File: src/rtl/load_store_unit_if.sv
// Load/store unit bus bundle.
// Groups the pipeline request/response handshake and the data-memory port.
//   slave  : the load/store unit side (consumes requests, drives memory strobes)
//   master : the environment side (pipeline issuing ops plus the data memory)
// Handshake: an op transfers on a cycle where req_valid && req_ready are both 1;
// req_valid raised while req_ready=0 is simply ignored, never queued. Responses
// are a one-cycle resp_valid pulse with no back-pressure.
interface load_store_unit_if #(
    parameter int AW = 10,
    parameter int WS = 32
);
    logic          req_valid;
    logic          req_ready;
    logic          req_we;
    logic [1:0]    req_size;
    logic          req_signed;
    logic [AW+1:0] req_addr;
    logic [WS-1:0] req_wdata;
    logic          resp_valid;
    logic [WS-1:0] resp_rdata;
    logic          resp_err;
    logic [AW-1:0] mem_addr;
    logic          mem_read_en;
    logic [WS-1:0] mem_read_data;
    logic          mem_write_en;
    logic [WS-1:0] mem_write_data;

    modport slave (
        input  req_valid, req_we, req_size, req_signed, req_addr, req_wdata,
        input  mem_read_data,
        output req_ready, resp_valid, resp_rdata, resp_err,
        output mem_addr, mem_read_en, mem_write_en, mem_write_data
    );

    modport master (
        output req_valid, req_we, req_size, req_signed, req_addr, req_wdata,
        output mem_read_data,
        input  req_ready, resp_valid, resp_rdata, resp_err,
        input  mem_addr, mem_read_en, mem_write_en, mem_write_data
    );
endinterface

File: src/rtl/load_store_unit.sv
// Load/store unit: one memory op at a time between the pipeline and a
// word-addressed data memory with one-cycle read latency.
// Ports:
//   clk, rst_n  : clock, synchronous active-low reset
//   bus (slave) : request (valid/ready, we, size, signed, byte addr, wdata),
//                 response (valid pulse, rdata, err), memory (addr, read/write
//                 strobes, read/write data)
//   dbg_state   : current FSM state encoding
// Lanes are big-endian: byte offset 0 is bits 31:24, half offset 0 is 31:16.
// Sub-word stores are read-modify-write (RD -> MERGE -> WR).
module load_store_unit #(
    parameter int AW = 10,
    parameter int WS = 32
) (
    input  logic               clk,
    input  logic               rst_n,
    load_store_unit_if.slave   bus,
    output logic [2:0]         dbg_state
);

    typedef enum logic [2:0] {
        IDLE  = 3'd0,
        RD    = 3'd1,
        DATA  = 3'd2,
        MERGE = 3'd3,
        WR    = 3'd4,
        ERR   = 3'd5
    } state_t;

    state_t        state, state_nx;
    logic          we_q, signed_q;
    logic [1:0]    size_q;
    logic [AW+1:0] addr_q;
    logic [WS-1:0] wdata_q, merge_q;

    logic          accept, misaligned;
    logic [4:0]    lane_sh;
    logic [WS-1:0] lane_mask, merged, shifted, load_fmt;
    logic          rd_en, wr_en, resp_v, resp_e;
    logic [WS-1:0] resp_d;

    assign accept = bus.req_valid && bus.req_ready;

    assign misaligned = (bus.req_size == 2'b11) ||
                        (bus.req_size == 2'b01 && bus.req_addr[0]) ||
                        (bus.req_size == 2'b10 && bus.req_addr[1:0] != 2'b00);

    always_ff @(posedge clk) begin
        if (!rst_n) begin
            state    <= IDLE;
            we_q     <= 1'b0;
            signed_q <= 1'b0;
            size_q   <= 2'b00;
            addr_q   <= '0;
            wdata_q  <= '0;
            merge_q  <= '0;
        end else begin
            state <= state_nx;
            if (accept) begin
                we_q     <= bus.req_we;
                signed_q <= bus.req_signed;
                size_q   <= bus.req_size;
                addr_q   <= bus.req_addr;
                wdata_q  <= bus.req_wdata;
            end
            if (state == MERGE) begin
                merge_q <= merged;
            end
        end
    end

    // Shift that moves the addressed lane down to bit 0 (big-endian offsets).
    always_comb begin
        lane_sh = 5'd0;
        case (size_q)
            2'b00:   lane_sh = {~addr_q[1:0], 3'b000};
            2'b01:   lane_sh = {~addr_q[1], 4'b0000};
            default: lane_sh = 5'd0;
        endcase
    end

    always_comb begin
        case (size_q)
            2'b00:   lane_mask = WS'(8'hFF) << lane_sh;
            2'b01:   lane_mask = WS'(16'hFFFF) << lane_sh;
            default: lane_mask = '1;
        endcase
    end

    assign merged  = (bus.mem_read_data & ~lane_mask) | ((wdata_q << lane_sh) & lane_mask);
    assign shifted = bus.mem_read_data >> lane_sh;

    always_comb begin
        case (size_q)
            2'b00:   load_fmt = {{(WS-8){signed_q & shifted[7]}}, shifted[7:0]};
            2'b01:   load_fmt = {{(WS-16){signed_q & shifted[15]}}, shifted[15:0]};
            default: load_fmt = shifted;
        endcase
    end

    always_comb begin
        state_nx = state;
        rd_en    = 1'b0;
        wr_en    = 1'b0;
        resp_v   = 1'b0;
        resp_e   = 1'b0;
        resp_d   = '0;
        case (state)
            IDLE: begin
                if (accept) begin
                    if (misaligned)                state_nx = ERR;
                    else if (!bus.req_we)          state_nx = RD;
                    else if (bus.req_size == 2'b10) state_nx = WR;
                    else                           state_nx = RD;
                end
            end
            RD: begin
                rd_en    = 1'b1;
                state_nx = we_q ? MERGE : DATA;
            end
            DATA: begin
                resp_v   = 1'b1;
                resp_d   = load_fmt;
                state_nx = IDLE;
            end
            MERGE: begin
                state_nx = WR;
            end
            WR: begin
                wr_en    = 1'b1;
                resp_v   = 1'b1;
                state_nx = IDLE;
            end
            ERR: begin
                resp_v   = 1'b1;
                resp_e   = 1'b1;
                state_nx = IDLE;
            end
            default: state_nx = IDLE;
        endcase
    end

    // Strobes are gated by rst_n so a reset asserted mid-op (even in WR)
    // never reaches the memory or the pipeline.
    assign bus.req_ready      = rst_n && (state == IDLE);
    assign bus.resp_valid     = rst_n && resp_v;
    assign bus.resp_err       = rst_n && resp_e;
    assign bus.resp_rdata     = rst_n ? resp_d : '0;
    assign bus.mem_read_en    = rst_n && rd_en;
    assign bus.mem_write_en   = rst_n && wr_en;
    assign bus.mem_write_data = wr_en ? ((size_q == 2'b10) ? wdata_q : merge_q) : '0;
    assign bus.mem_addr       = (state != IDLE) ? addr_q[AW+1:2] : '0;
    assign dbg_state          = state;

endmodule
File: src/flat_wrapper.sv
// flat-port wrapper written by rule: the top's interface ports become plain ports
module load_store_unit_flat 
#(
    parameter int AW = 10,
    parameter int WS = 32
)
  (clk, rst_n, dbg_state, bus_req_valid, bus_req_we, bus_req_size, bus_req_signed, bus_req_addr, bus_req_wdata, bus_mem_read_data, bus_req_ready, bus_resp_valid, bus_resp_rdata, bus_resp_err, bus_mem_addr, bus_mem_read_en, bus_mem_write_en, bus_mem_write_data);
  load_store_unit_if #(.AW(AW), .WS(WS)) bus_i ();
  input  logic clk;
  input  logic rst_n;
  output logic [2:0] dbg_state;
  input wire logic [$bits(bus_i.req_valid)-1:0] bus_req_valid;
  input wire logic [$bits(bus_i.req_we)-1:0] bus_req_we;
  input wire logic [$bits(bus_i.req_size)-1:0] bus_req_size;
  input wire logic [$bits(bus_i.req_signed)-1:0] bus_req_signed;
  input wire logic [$bits(bus_i.req_addr)-1:0] bus_req_addr;
  input wire logic [$bits(bus_i.req_wdata)-1:0] bus_req_wdata;
  input wire logic [$bits(bus_i.mem_read_data)-1:0] bus_mem_read_data;
  output wire logic [$bits(bus_i.req_ready)-1:0] bus_req_ready;
  output wire logic [$bits(bus_i.resp_valid)-1:0] bus_resp_valid;
  output wire logic [$bits(bus_i.resp_rdata)-1:0] bus_resp_rdata;
  output wire logic [$bits(bus_i.resp_err)-1:0] bus_resp_err;
  output wire logic [$bits(bus_i.mem_addr)-1:0] bus_mem_addr;
  output wire logic [$bits(bus_i.mem_read_en)-1:0] bus_mem_read_en;
  output wire logic [$bits(bus_i.mem_write_en)-1:0] bus_mem_write_en;
  output wire logic [$bits(bus_i.mem_write_data)-1:0] bus_mem_write_data;
  assign bus_i.req_valid = bus_req_valid;
  assign bus_i.req_we = bus_req_we;
  assign bus_i.req_size = bus_req_size;
  assign bus_i.req_signed = bus_req_signed;
  assign bus_i.req_addr = bus_req_addr;
  assign bus_i.req_wdata = bus_req_wdata;
  assign bus_i.mem_read_data = bus_mem_read_data;
  assign bus_req_ready = bus_i.req_ready;
  assign bus_resp_valid = bus_i.resp_valid;
  assign bus_resp_rdata = bus_i.resp_rdata;
  assign bus_resp_err = bus_i.resp_err;
  assign bus_mem_addr = bus_i.mem_addr;
  assign bus_mem_read_en = bus_i.mem_read_en;
  assign bus_mem_write_en = bus_i.mem_write_en;
  assign bus_mem_write_data = bus_i.mem_write_data;
  load_store_unit #(.AW(AW), .WS(WS)) u_core (.clk(clk), .rst_n(rst_n), .bus(bus_i), .dbg_state(dbg_state));
endmodule
File: config.mk
export PLATFORM = asap7
export DESIGN_NAME = load_store_unit_flat
export DESIGN_NICKNAME = d
export VERILOG_FILES = /design/src/rtl/load_store_unit_if.sv /design/src/rtl/load_store_unit.sv /design/src/flat_wrapper.sv
export SDC_FILE = /design/constraint.sdc
export NUM_CORES = 1
export LEC_CHECK = 0
export BUFFER_PORTS_ARGS = -buffer_cell BUFx2_ASAP7_75t_R
export CAP_MARGIN = 20
export CORE_MARGIN = 1
export CORE_UTILIZATION = 55
export CORNER = TC
export CTS_CLUSTER_SIZE = 16
export DETAILED_ROUTE_END_ITERATION = 8
export HOLD_SLACK_MARGIN = 8.0
export PLACE_DENSITY_LB_ADDON = 0.3
export SYNTH_ARGS = -nofsm -noshare
export SYNTH_HDL_FRONTEND = slang
export SYNTH_SLANG_ARGS = --single-unit
File: constraint.sdc
# times in ps, capacitances in fF
create_clock -name clk -period 390 [get_ports clk]
set_clock_uncertainty 10 [all_clocks]
set_input_delay 78 -clock clk [delete_from_list [all_inputs] [get_ports clk]]
set_output_delay 78 -clock clk [all_outputs]
set_load 2 [all_outputs]
==> qor_table.md, run 1 <==
| Item | Value | Unit |
| --- | --- | --- |
| Critical hold path startpoint | bus_req_addr[11] | - |
| DP HPWL | 1.585 | mm |
| Final antenna diode count | 0 | - |
| Setup repair after global routing missed its margin | true | - |
| Area used by multi-input combinational logic | 48.81 | sq um |
| DRC violation total after the first TritonRoute iteration | 236 | - |
| Most used cells in the layout excluding fill and tap cells | 135 x BUFx2_ASAP7_75t_R, 94 x AND3x1_ASAP7_75t_R, 83 x OA211x2_ASAP7_75t_R, 79 x DFFHQNx1_ASAP7_75t_R, 73 x NAND2x1_ASAP7_75t_R | - |
| Yosys warns | 1 | - |
| Final count of negative-setup-slack endpoints | 64 | - |
| Beginning of the critical path | u_core.size_q[1]$_SDFFE_PN0P_ | - |
| Crit path setup slack, layout | -21.68 | ps |
| Mapped cell area | 81.47 | sq um |
| Type of the tightest min-delay check | in2reg | - |
| CTS tree | built | - |
| Worst hold-check slack | 18.22 | ps |
| Timing-limited maximum frequency | 2.429 | GHz |
| Detailed Routing Iterations Pass 1 | 4 | - |
| Clock-pin slew of the registers on the worst-case setup and hold paths | 28 | ps |
| Initial standard-cell utilization of the core | 0.5670 | - |
| Layout overhead on the synthesized area | 21.40 | % |
| Routed WL per cell | 2.518 | um |
| Post-Syn Area per Cell | 0.1218 | sq um |
| Critical Path Sink Type | output port | - |
| Count of final hold-check violations | 0 | - |
| IR Drop Worst-Case VDD | 2.499 | mV |
| Leading cell type in the layout, fill and taps excluded | BUFx2_ASAP7_75t_R | - |
| Leakage power figure | 105.5 | nW |
| Predominant post-synthesis flop cell | DFFHQNx1_ASAP7_75t_R | - |
| Tmin final | 411.7 | ps |
| Global-route wire length before repair | 3.394 | mm |
| Congestion Overflow GR | 0 | - |
| Count of fill cells added during filler insertion | 717 | - |
| Root Buffer Master | BUFx4_ASAP7_75t_R | - |
| Data required time at the worst endpoint | 302 | ps |
| Pin count of the biggest net entering global routing | 83 | - |
| Antenna Nets Post-Route | 0 | - |
| Fraction of registers with async set/reset | 0 | - |
| Total DRC errors in the routed layout | 0 | - |
| Number of cells produced by synthesis | 669 | - |
| Max_cap viols | 0 | - |
| Violations in the final reports | negative setup slack | - |
| Area contributors post-synth | DFFHQNx1_ASAP7_75t_R 30%, OA211x2_ASAP7_75t_R 12%, AND3x1_ASAP7_75t_R 10% | - |
| Count of boundary I/O pins | 165 | - |
| CTS Hold Buffers Added | 0 | - |
| Ratio of cells with drive above 1 in the final layout | 0.4847 | - |
| Net count reported at finish | 895 | - |
| Result of the run | complete, but fails checks | - |
| Vias per cell | 8.127 | - |
| Critical path data arrival time | 324 | ps |
| Sum Neg Setup Slack | -836.0 | ps |
| PwrDens | 8760 | mW/mm^2 |
| Worst slew margin relative to its limit | 0.2997 | - |
| Area taken by flip-flops and latches | 24.26 | sq um |
| Worst skew pair latency | 67 | ps |
| Total vias in the final route | 7355 | - |
| Via count of the first global-routing pass | 6706 | - |
| Worst R2R Start | u_core.size_q[1]$_SDFFE_PN0P_ | - |
| Routability congestion estimate | 0.6031 | - |
| Y dimension of the die | 14.17 | um |
| Max-slew violations | 0 | - |
| Final clock period utilization by the worst path | 1.056 | - |
| Number of cell rows | 44 | - |
| Type of the worst setup path | reg2out | - |
| Synthesized Nets | 752 | - |
| Number of clock sinks | 83 | - |
| Count of different cell masters after synthesis | 29 | - |
| Max Buffers Root-to-Sink | 2 | - |
| Die Area | 200.8 | sq um |
| Share of the synthesized area in the top cell type | 0.2971 | - |
| Worst Max-Slew Pin Slew | 224.1 | ps |
| Max H-tree Level | 3 | - |
| Total Routing Usage GR | 0.1345 | - |
| Worst slack at placement | 33.48 | ps |
| Core Box Area | 143.7 | sq um |
| # port buffers | 164 | - |
| Cell type contributing the most total cell area after synthesis | DFFHQNx1_ASAP7_75t_R | - |
| Post-route total power | 0.8664 | mW |
| Total wire length after detailed routing | 2.279 | mm |
| Worst Path Max Fanout | 8 | - |
| Total CTS buffers | 9 | - |
| Fraction of the yosys area taken by sequential cells | 0.2971 | - |
| Kind of start point of the critical path | register | - |
| Width of the die | 14.17 | um |
| Number of synthesized register bits | 83 | - |
path summary, 6_finish.rpt:
kind,to,slack (ps),depth (start not counted)
min reg2reg,u_core.dbg_state[1]$_SDFFE_PN0P_,67,1
max reg2reg,u_core.merge_q[10]$_SDFFE_PN0P_,59,8
min,u_core.addr_q[11]$_SDFFE_PN0P_,18,2
max,bus_resp_rdata[25],-22,7
worst max-delay path, cell delays in order, from the launching register on:
cell                  delay, ps
DFFHQNx2_ASAP7_75t_R         72
BUFx6f_ASAP7_75t_R           27
BUFx12f_ASAP7_75t_R          19
NAND3x2_ASAP7_75t_R          12
AND3x1_ASAP7_75t_R           31
OA211x2_ASAP7_75t_R          42
OA21x2_ASAP7_75t_R           32
BUFx6f_ASAP7_75t_R           18
cells by family after synthesis:
logic type             share of synthesized area
AO/OA/AOI/OAI                             0.3525
buffers and inverters                     0.1131
flip-flops                                0.2971
AND/OR/NAND/NOR                           0.2373
metal layers:
metal  track usage  up-vias  wire [um]
M6               0        0          0
M2          0.2904     3835        734
M3          0.2725      680       1102
M5         0.04309        0        115
M4         0.04794      140        326
M1               -     2700          -
M7               0        -          0
stage by stage:
step / area, sq um / util / std cells
finish: 98.91 / 0.6883 / 905
global placement: 91.04 / 0.6335 / 868
detailed placement: 91.04 / 0.6335 / 868
CTS: 97.25 / 0.6767 / 900
global route: 98.91 / 0.6883 / 905
floorplan: 81.47 / - / 669
power by group:
group	internal, mW	switching (mW)
registers	0.291	0.0248
logic	0.157	0.185
clock network	0.110	0.0995
total	0.557	0.309
sequential cells by signal, summed over array words and instances (netlist names):
signal            flops
u_core.we_q           1
u_core.dbg_state      3
u_core.signed_q       1
u_core.merge_q       32
u_core.addr_q        12
u_core.size_q         2
u_core.wdata_q       32
cells in the mapped netlist, drive strengths merged, types with 10 or more instances:
| master | number |
|---|---|
| DFFHQN | 83 |
| AND3 | 96 |
| OA21 | 28 |
| OA211 | 82 |
| NOR2 | 10 |
| BUF | 71 |
| AO21 | 87 |
| AND2 | 14 |
| NAND2 | 78 |
| INV | 53 |
| AO32 | 16 |
repair_timing:
item	CTS	global route
setup endpoints to repair	64	74
pin swaps	20	18
gates resized for setup	58	28
cloned	6	2
setup buffers	11	3
cell type report:
cell class,instances,share of cell area
Inverter,53,0.02417
Tap cell,88,0.02594
Clock buffer,12,0.02019
Timing Repair Buffer,200,0.1868
Sequential cell,83,0.2453
Multi-Input combinational cell,465,0.4935
Clock inverter,4,0.004127
No activity file was read; power rests on OpenSTA's default activity.
==> inputs of run 2 (changes only) <==
Settings changed: CORE_ASPECT_RATIO from default to 1.2, PLACE_DENSITY_LB_ADDON 0.3 to 0.2.
==> qor_table.md, run 2 (synthesis results as in run 1) <==
| Item | Value | Unit | Delta |
| --- | --- | --- | --- |
| Worst Path Max Fanout | 8 | - | unchanged |
| Type of the worst setup path | reg2out | - |  |
| Finished Cell Area | 100.8 | sq um | +1.9% |
| Total DRC errors in the routed layout | 0 | - | unchanged |
| Delay of the slowest cell on the worst path | 78 | ps | +7 ps |
| Result of the run | complete, but fails checks | - |  |
| Area used by multi-input combinational logic | 48.73 | sq um | -0.18% |
| Worst slew margin relative to its limit | 0.5649 | - | +0.2653 |
| M3 routed wirelength | 1.162 | mm | +5.4% |
| Total CTS buffers | 9 | - | unchanged |
| Number of cell rows | 49 | - | +11% |
| Count of final hold-check violations | 0 | - | unchanged |
| Critical path data arrival time | 329 | ps | +6 ps |
| Antenna Nets Post-Route | 0 | - | unchanged |
| Worst-path cell with the longest stage delay | DFFHQNx2_ASAP7_75t_R | - |  |
| Final clock period utilization by the worst path | 1.070 | - | +0.01485 |
| Placed Cells incl. Taps | 879 | - | +1.3% |
| DP HPWL | 1.621 | mm | +2.2% |
| Total Routing Usage GR | 0.1320 | - | -0.002564 |
| Kind of start point of the critical path | register | - |  |
| Number of clock sinks | 83 | - | unchanged |
| # port buffers | 164 | - | unchanged |
| Total vias in the final route | 7324 | - | -0.42% |
| Area taken by flip-flops and latches | 24.23 | sq um | -0.12% |
| Worst R2R Start | u_core.size_q[0]$_SDFFE_PN0P_ | - |  |
| Leakage power figure | 110.5 | nW | +4.8% |
| Layout overhead on the synthesized area | 23.75 | % |  |
| Net count reported at finish | 903 | - | +0.89% |
| Max-slew violations | 0 | - | unchanged |
| Total routed wire length on the M2 layer | 774 | um | +5.4% |
| IR Drop Worst-Case VDD | 4.952 | mV | +98% |
| Via count of the first global-routing pass | 6529 | - | -2.6% |
| Type of the tightest min-delay check | in2reg | - |  |
| Crit path setup slack, layout | -27.47 | ps | -5.793 ps |
| Reg2Reg Capture Point | u_core.merge_q[22]$_SDFFE_PN0P_ | - |  |
| Timing-limited maximum frequency | 2.395 | GHz | -1.4% |
| Global-route wire length before repair | 3.369 | mm | -0.74% |
| Core Box Area | 146.5 | sq um | +1.9% |
| Count of fill cells added during filler insertion | 755 | - | +5.3% |
| Max Buffers Root-to-Sink | 2 | - | unchanged |
| Initial standard-cell utilization of the core | 0.5563 | - | -0.01067 |
| M4 wirelength from detailed routing | 300 | um | -8.0% |
| Max_cap viols | 0 | - | unchanged |
| DRC violation total after the first TritonRoute iteration | 220 | - | -6.8% |
| Cell family with most CP delay | compound AO/OA/AOI/OAI gates | - |  |
| Critical-path cell list | BUFx6f, AND3x2, AO211x2, OA211x2, OA21x2, BUFx2 | - |  |
| Congestion Overflow GR | 0 | - | unchanged |
| Terminating pin of the worst hold path | u_core.wdata_q[29]$_SDFFE_PN0P_ | - |  |
| Non-filler instance count after layout | 923 | - | +2.0% |
| Critical Path Sink Type | output port | - |  |
| Critical hold path startpoint | bus_req_wdata[29] | - |  |
| Final antenna diode count | 0 | - | unchanged |
| Data required time at the worst endpoint | 302 | ps | about the same |
| Registers with the most flip-flops | u_core.merge_q (32), u_core.wdata_q (32), u_core.addr_q (12) | - |  |
| Vias per cell | 7.935 | - | -2.4% |
| Total wire length after detailed routing | 2.352 | mm | +3.2% |
| Ratio of cells with drive above 1 in the final layout | 0.4909 | - | +0.006209 |
| Worst Path Buf+Inv | 2 | - | -1 |
| Hold-critical path depth | 2 | - | unchanged |
| Y dimension of the die | 15.33 | um | +8.2% |
| Die Area | 201.0 | sq um | +0.11% |
| Final count of negative-setup-slack endpoints | 64 | - | unchanged |
| Reg2Reg Depth | 5 | - | -3 |
| Max H-tree Level | 3 | - | unchanged |
| Worst Max-Slew Pin Slew | 139.2 | ps | -84.89 ps |
| Worst slack at placement | 13.21 | ps | -20.28 ps |
| CTS Hold Buffers Added | 0 | - | unchanged |
| Detailed Routing Iterations Pass 1 | 4 | - | unchanged |
| Routability congestion estimate | 0.6327 | - | +4.9% |
| Violations in the final reports | negative setup slack | - |  |
| Leading cell type in the layout, fill and taps excluded | BUFx2_ASAP7_75t_R | - |  |
| Routed WL per cell | 2.548 | um | +1.2% |
| Worst skew pair latency | 66 | ps | about the same |
| Clock-pin slew of the registers on the worst-case setup and hold paths | 27 | ps | -2 ps |
| PwrDens | 8451 | mW/mm^2 | -3.5% |
| Pin count of the biggest net entering global routing | 88 | - | +6.0% |
| Setup repair after global routing missed its margin | true | - |  |
| Root Buffer Master | BUFx4_ASAP7_75t_R | - |  |
| Most used cells in the layout excluding fill and tap cells | 130 x BUFx2_ASAP7_75t_R, 92 x AND3x1_ASAP7_75t_R, 83 x OA211x2_ASAP7_75t_R, 81 x DFFHQNx1_ASAP7_75t_R, 71 x NAND2x1_ASAP7_75t_R | - |  |
| Dpl cell area | 91.47 | sq um | +0.48% |
| Register-to-register path setup slack | 71 | ps | +12 ps |
| Post-route total power | 0.8520 | mW | -1.7% |
| Width of the die | 13.11 | um | -7.5% |
| Tmin final | 417.5 | ps | +5.793 ps |
| Count of boundary I/O pins | 165 | - | unchanged |
| CTS tree | built | - |  |
## run 2: layer usage
layer  part of all wire  GRT usage
M3                 0.49     0.2642
M7                    0          0
M6                    0          0
M4                 0.13    0.03915
M2                 0.33     0.2860
M5                0.049    0.05428
## run 2: worst max-delay path by stage
| stage | startpoint | endpoint | cells past startpoint | slack (ps) |
|---|---|---|---|---|
| floorplan | u_core.size_q[1]$_SDFFE_PN0P_ | bus_resp_rdata[21] | 6 | 71 |
| CTS | u_core.size_q[1]$_SDFFE_PN0P_ | bus_resp_rdata[19] | 6 | -25 |
| global route | u_core.size_q[1]$_SDFFE_PN0P_ | bus_resp_rdata[19] | 6 | -34 |
| finish | u_core.size_q[1]$_SDFFE_PN0P_ | bus_resp_rdata[25] | 6 | -27 |
| detailed placement | u_core.size_q[1]$_SDFFE_PN0P_ | bus_resp_rdata[25] | 5 | 13 |
| global placement | u_core.size_q[1]$_SDFFE_PN0P_ | bus_resp_rdata[23] | 5 | 22 |
## run 2: what timing repair did
action	in CTS	in global routing
endpoints found under the setup margin	64	75
pin swaps	3	5
setup buffers	1	15
resized for setup	13	104
gates cloned	1	11
## run 2: power breakdown
part | internal [mW] | total (mW) | switching (mW)
clock | 0.0954 | 0.184 | 0.0887
combinational | 0.165 | 0.351 | 0.186
sequential | 0.291 | 0.317 | 0.0257
total | 0.552 | 0.852 | 0.300
## run 2: stage by stage
step	setup TNS, ps	util	hold WS (ps)
6_report	-988.5	0.6884	19.42
5_1_grt	-1574	0.6884	14.85
4_1_cts	-1161	0.6430	18.35
3_5_place_dp	0	0.6246	68.19
3_3_place_gp	0	0.6246	67.26
2_1_floorplan	0	-	63.22
## run 2: cell type report
cell class	instances	area share
multi-input combinational	464	0.4833
timing repair buffer	209	0.2038
inverter	53	0.02386
tap	98	0.02834
clock inverter	2	0.001446
clock buffer	14	0.01894
sequential	83	0.2403
==> inputs of run 3 (changes only) <==
Settings changed: BUFFER_PORTS_ARGS -buffer_cell BUFx2_ASAP7_75t_R to -buffer_cell BUFx4_ASAP7_75t_R, CORE_ASPECT_RATIO 1.2 to default, CORE_MARGIN 1 to 1.2.
==> qor_table.md, run 3 (synthesis results as in run 1) <==
| Item | Value | Unit | Delta |
| --- | --- | --- | --- |
| Result of the run | complete, but fails checks | - |  |
| Violations in the final reports | negative setup slack | - |  |
| Width of the die | 14.57 | um | +11% |
| Post-route total power | 0.8495 | mW | -0.30% |
| Routed WL per cell | 2.624 | um | +3.0% |
| Leading cell type in the layout, fill and taps excluded | BUFx4_ASAP7_75t_R | - |  |
| Worst slew margin relative to its limit | 0.3797 | - | -0.1853 |
| Critical-path cell list | BUFx6f, AND3x1, AO21x2, BUFx6f, AO32x1, OA21x2, BUFx6f | - |  |
| Ratio of cells with drive above 1 in the final layout | 0.4853 | - | -0.005615 |
| Kind of start point of the critical path | register | - |  |
| Global-route wire length before repair | 3.467 | mm | +2.9% |
| Type of the tightest min-delay check | in2reg | - |  |
| Max-slew violations | 0 | - | unchanged |
| Routability congestion estimate | 0.5837 | - | -7.7% |
| Critical Path Sink Type | output port | - |  |
| Layout overhead on the synthesized area | 27.40 | % |  |
| Y dimension of the die | 14.57 | um | -5.0% |
| Detailed Routing Iterations Pass 1 | 4 | - | unchanged |
| Root Buffer Master | BUFx4_ASAP7_75t_R | - |  |
| Total DRC errors in the routed layout | 0 | - | unchanged |
| Count of final hold-check violations | 0 | - | unchanged |
| Crit path setup slack, layout | -30.18 | ps | -2.713 ps |
| Antenna Nets Post-Route | 0 | - | unchanged |
| Final clock period utilization by the worst path | 1.077 | - | +0.006957 |
| Total vias in the final route | 7352 | - | +0.38% |
| Leakage power figure | 119.6 | nW | +8.3% |
| Die Area | 212.3 | sq um | +5.6% |
| Net count reported at finish | 894 | - | -1.0% |
| CTS tree | built | - |  |
| PwrDens | 8185 | mW/mm^2 | -3.2% |
| Sum Neg Setup Slack | -1353 | ps | -364.2 ps |
| Most used cells in the layout excluding fill and tap cells | 125 x BUFx4_ASAP7_75t_R, 93 x AND3x1_ASAP7_75t_R, 83 x OA211x2_ASAP7_75t_R, 79 x DFFHQNx1_ASAP7_75t_R, 72 x NAND2x1_ASAP7_75t_R | - |  |
| DRC violation total after the first TritonRoute iteration | 319 | - | +45% |
| Delay of the slowest cell on the worst path | 83 | ps | +4 ps |
| Timing-limited maximum frequency | 2.380 | GHz | -0.65% |
| Number of clock sinks | 83 | - | unchanged |
| Pin count of the biggest net entering global routing | 83 | - | -5.7% |
| Area taken by flip-flops and latches | 24.26 | sq um | +0.12% |
| Post-Route Utilization | 0.7223 | - | +0.03390 |
| Final count of negative-setup-slack endpoints | 64 | - | unchanged |
| Finished Cell Area | 103.8 | sq um | +2.9% |
| Dpl cell area | 95.50 | sq um | +4.4% |
| Most used cell, CP | BUFx6f_ASAP7_75t_R | - |  |
| Clock-pin slew of the registers on the worst-case setup and hold paths | 28 | ps | about the same |
| Non-filler instance count after layout | 904 | - | -2.1% |
| Worst-path cell with the longest stage delay | DFFHQNx2_ASAP7_75t_R | - |  |
| IR Drop Worst-Case VDD | 2.549 | mV | -49% |
| Type of the worst setup path | reg2out | - |  |
| Critical path data arrival time | 332 | ps | +3 ps |
| Max_cap viols | 0 | - | unchanged |
| Total CTS buffers | 9 | - | unchanged |
| Congestion Overflow GR | 0 | - | unchanged |
| Count of fill cells added during filler insertion | 720 | - | -4.6% |
| Total Routing Usage GR | 0.1288 | - | -0.003198 |
| DP HPWL | 1.648 | mm | +1.7% |
| Final antenna diode count | 0 | - | unchanged |
| Initial standard-cell utilization of the core | 0.5670 | - | +0.01067 |
| Total wire length after detailed routing | 2.372 | mm | +0.85% |
| Count of boundary I/O pins | 165 | - | unchanged |
| Worst Path Max Fanout | 8 | - | unchanged |
| Number of cell rows | 44 | - | -10% |
| Registers with the most flip-flops | u_core.merge_q (32), u_core.wdata_q (32), u_core.addr_q (12) | - |  |
| Worst skew pair latency | 66 | ps | about the same |
| Core Box Area | 143.7 | sq um | -1.9% |
| Max H-tree Level | 3 | - | unchanged |
| Worst Max-Slew Pin Slew | 198.5 | ps | +59.29 ps |
| Tmin final | 420.2 | ps | +2.713 ps |
| Placed Cells incl. Taps | 865 | - | -1.6% |
| # port buffers | 164 | - | unchanged |
| Area used by multi-input combinational logic | 48.41 | sq um | -0.66% |
| Max Buffers Root-to-Sink | 2 | - | unchanged |
| Setup repair after global routing missed its margin | true | - |  |
| Vias per cell | 8.133 | - | +2.5% |
| Data required time at the worst endpoint | 302 | ps | about the same |
| Via count of the first global-routing pass | 6618 | - | +1.4% |
## run 3: cell type report
type / instances / share of cell area
clock buffer: 12 / 0.01531
clock inverter: 4 / 0.003371
inverter: 53 / 0.02360
multi-input combinational: 463 / 0.4664
sequential: 83 / 0.2337
tap: 88 / 0.02472
timing repair buffer: 201 / 0.2329
## run 3: worst paths after layout
kind	start	endpoint	slack (ps)	cells after the start
worst max-delay path	u_core.size_q[1]$_SDFFE_PN0P_	bus_resp_rdata[23]	-30	7
worst min-delay path	bus_req_wdata[26]	u_core.wdata_q[26]$_SDFFE_PN0P_	26	2
worst max register to register	u_core.size_q[1]$_SDFFE_PN0P_	u_core.merge_q[12]$_SDFFE_PN0P_	55	6
worst min register to register	u_core.we_q$_SDFFE_PN0P_	u_core.we_q$_SDFFE_PN0P_	69	3
## run 3: power by group
part | total, mW | switching (mW) | internal (mW)
Clock | 0.177 | 0.0952 | 0.0817
Combinational | 0.356 | 0.185 | 0.171
Sequential | 0.317 | 0.0256 | 0.291
Total | 0.850 | 0.305 | 0.544
## run 3: through the flow
stage	hold WS [ps]	worst slack, ps
floorplan	63.22	71.14
CTS	25.14	-28.18
global route	21.98	-36.36
global placement	66.76	29.50
detailed placement	67.69	27.27
finish	26.35	-30.18
## run 3: what timing repair did
action                     4_1_cts  5_1_grt
setup buffers                    9        7
hold buffers                     0        0
setup endpoints to repair       64       75
gates resized for setup         53       88
pin swaps                        1       18
cloned                           4        4
## run 3: routing by layer
| layer | track usage | wire (um) |
|---|---|---|
| M7 | 0 | 0 |
| M6 | 0 | 0 |
| M5 | 0.04489 | 114 |
| M4 | 0.05363 | 370 |
| M3 | 0.2543 | 1145 |
| M2 | 0.2756 | 740 |
## run 3: critical path: cells and delay by family, from the launching register on
family,cells,cell delay (ps)
compound gates,3,95
buf+inv,3,71
flops,1,83
simple gates,1,15
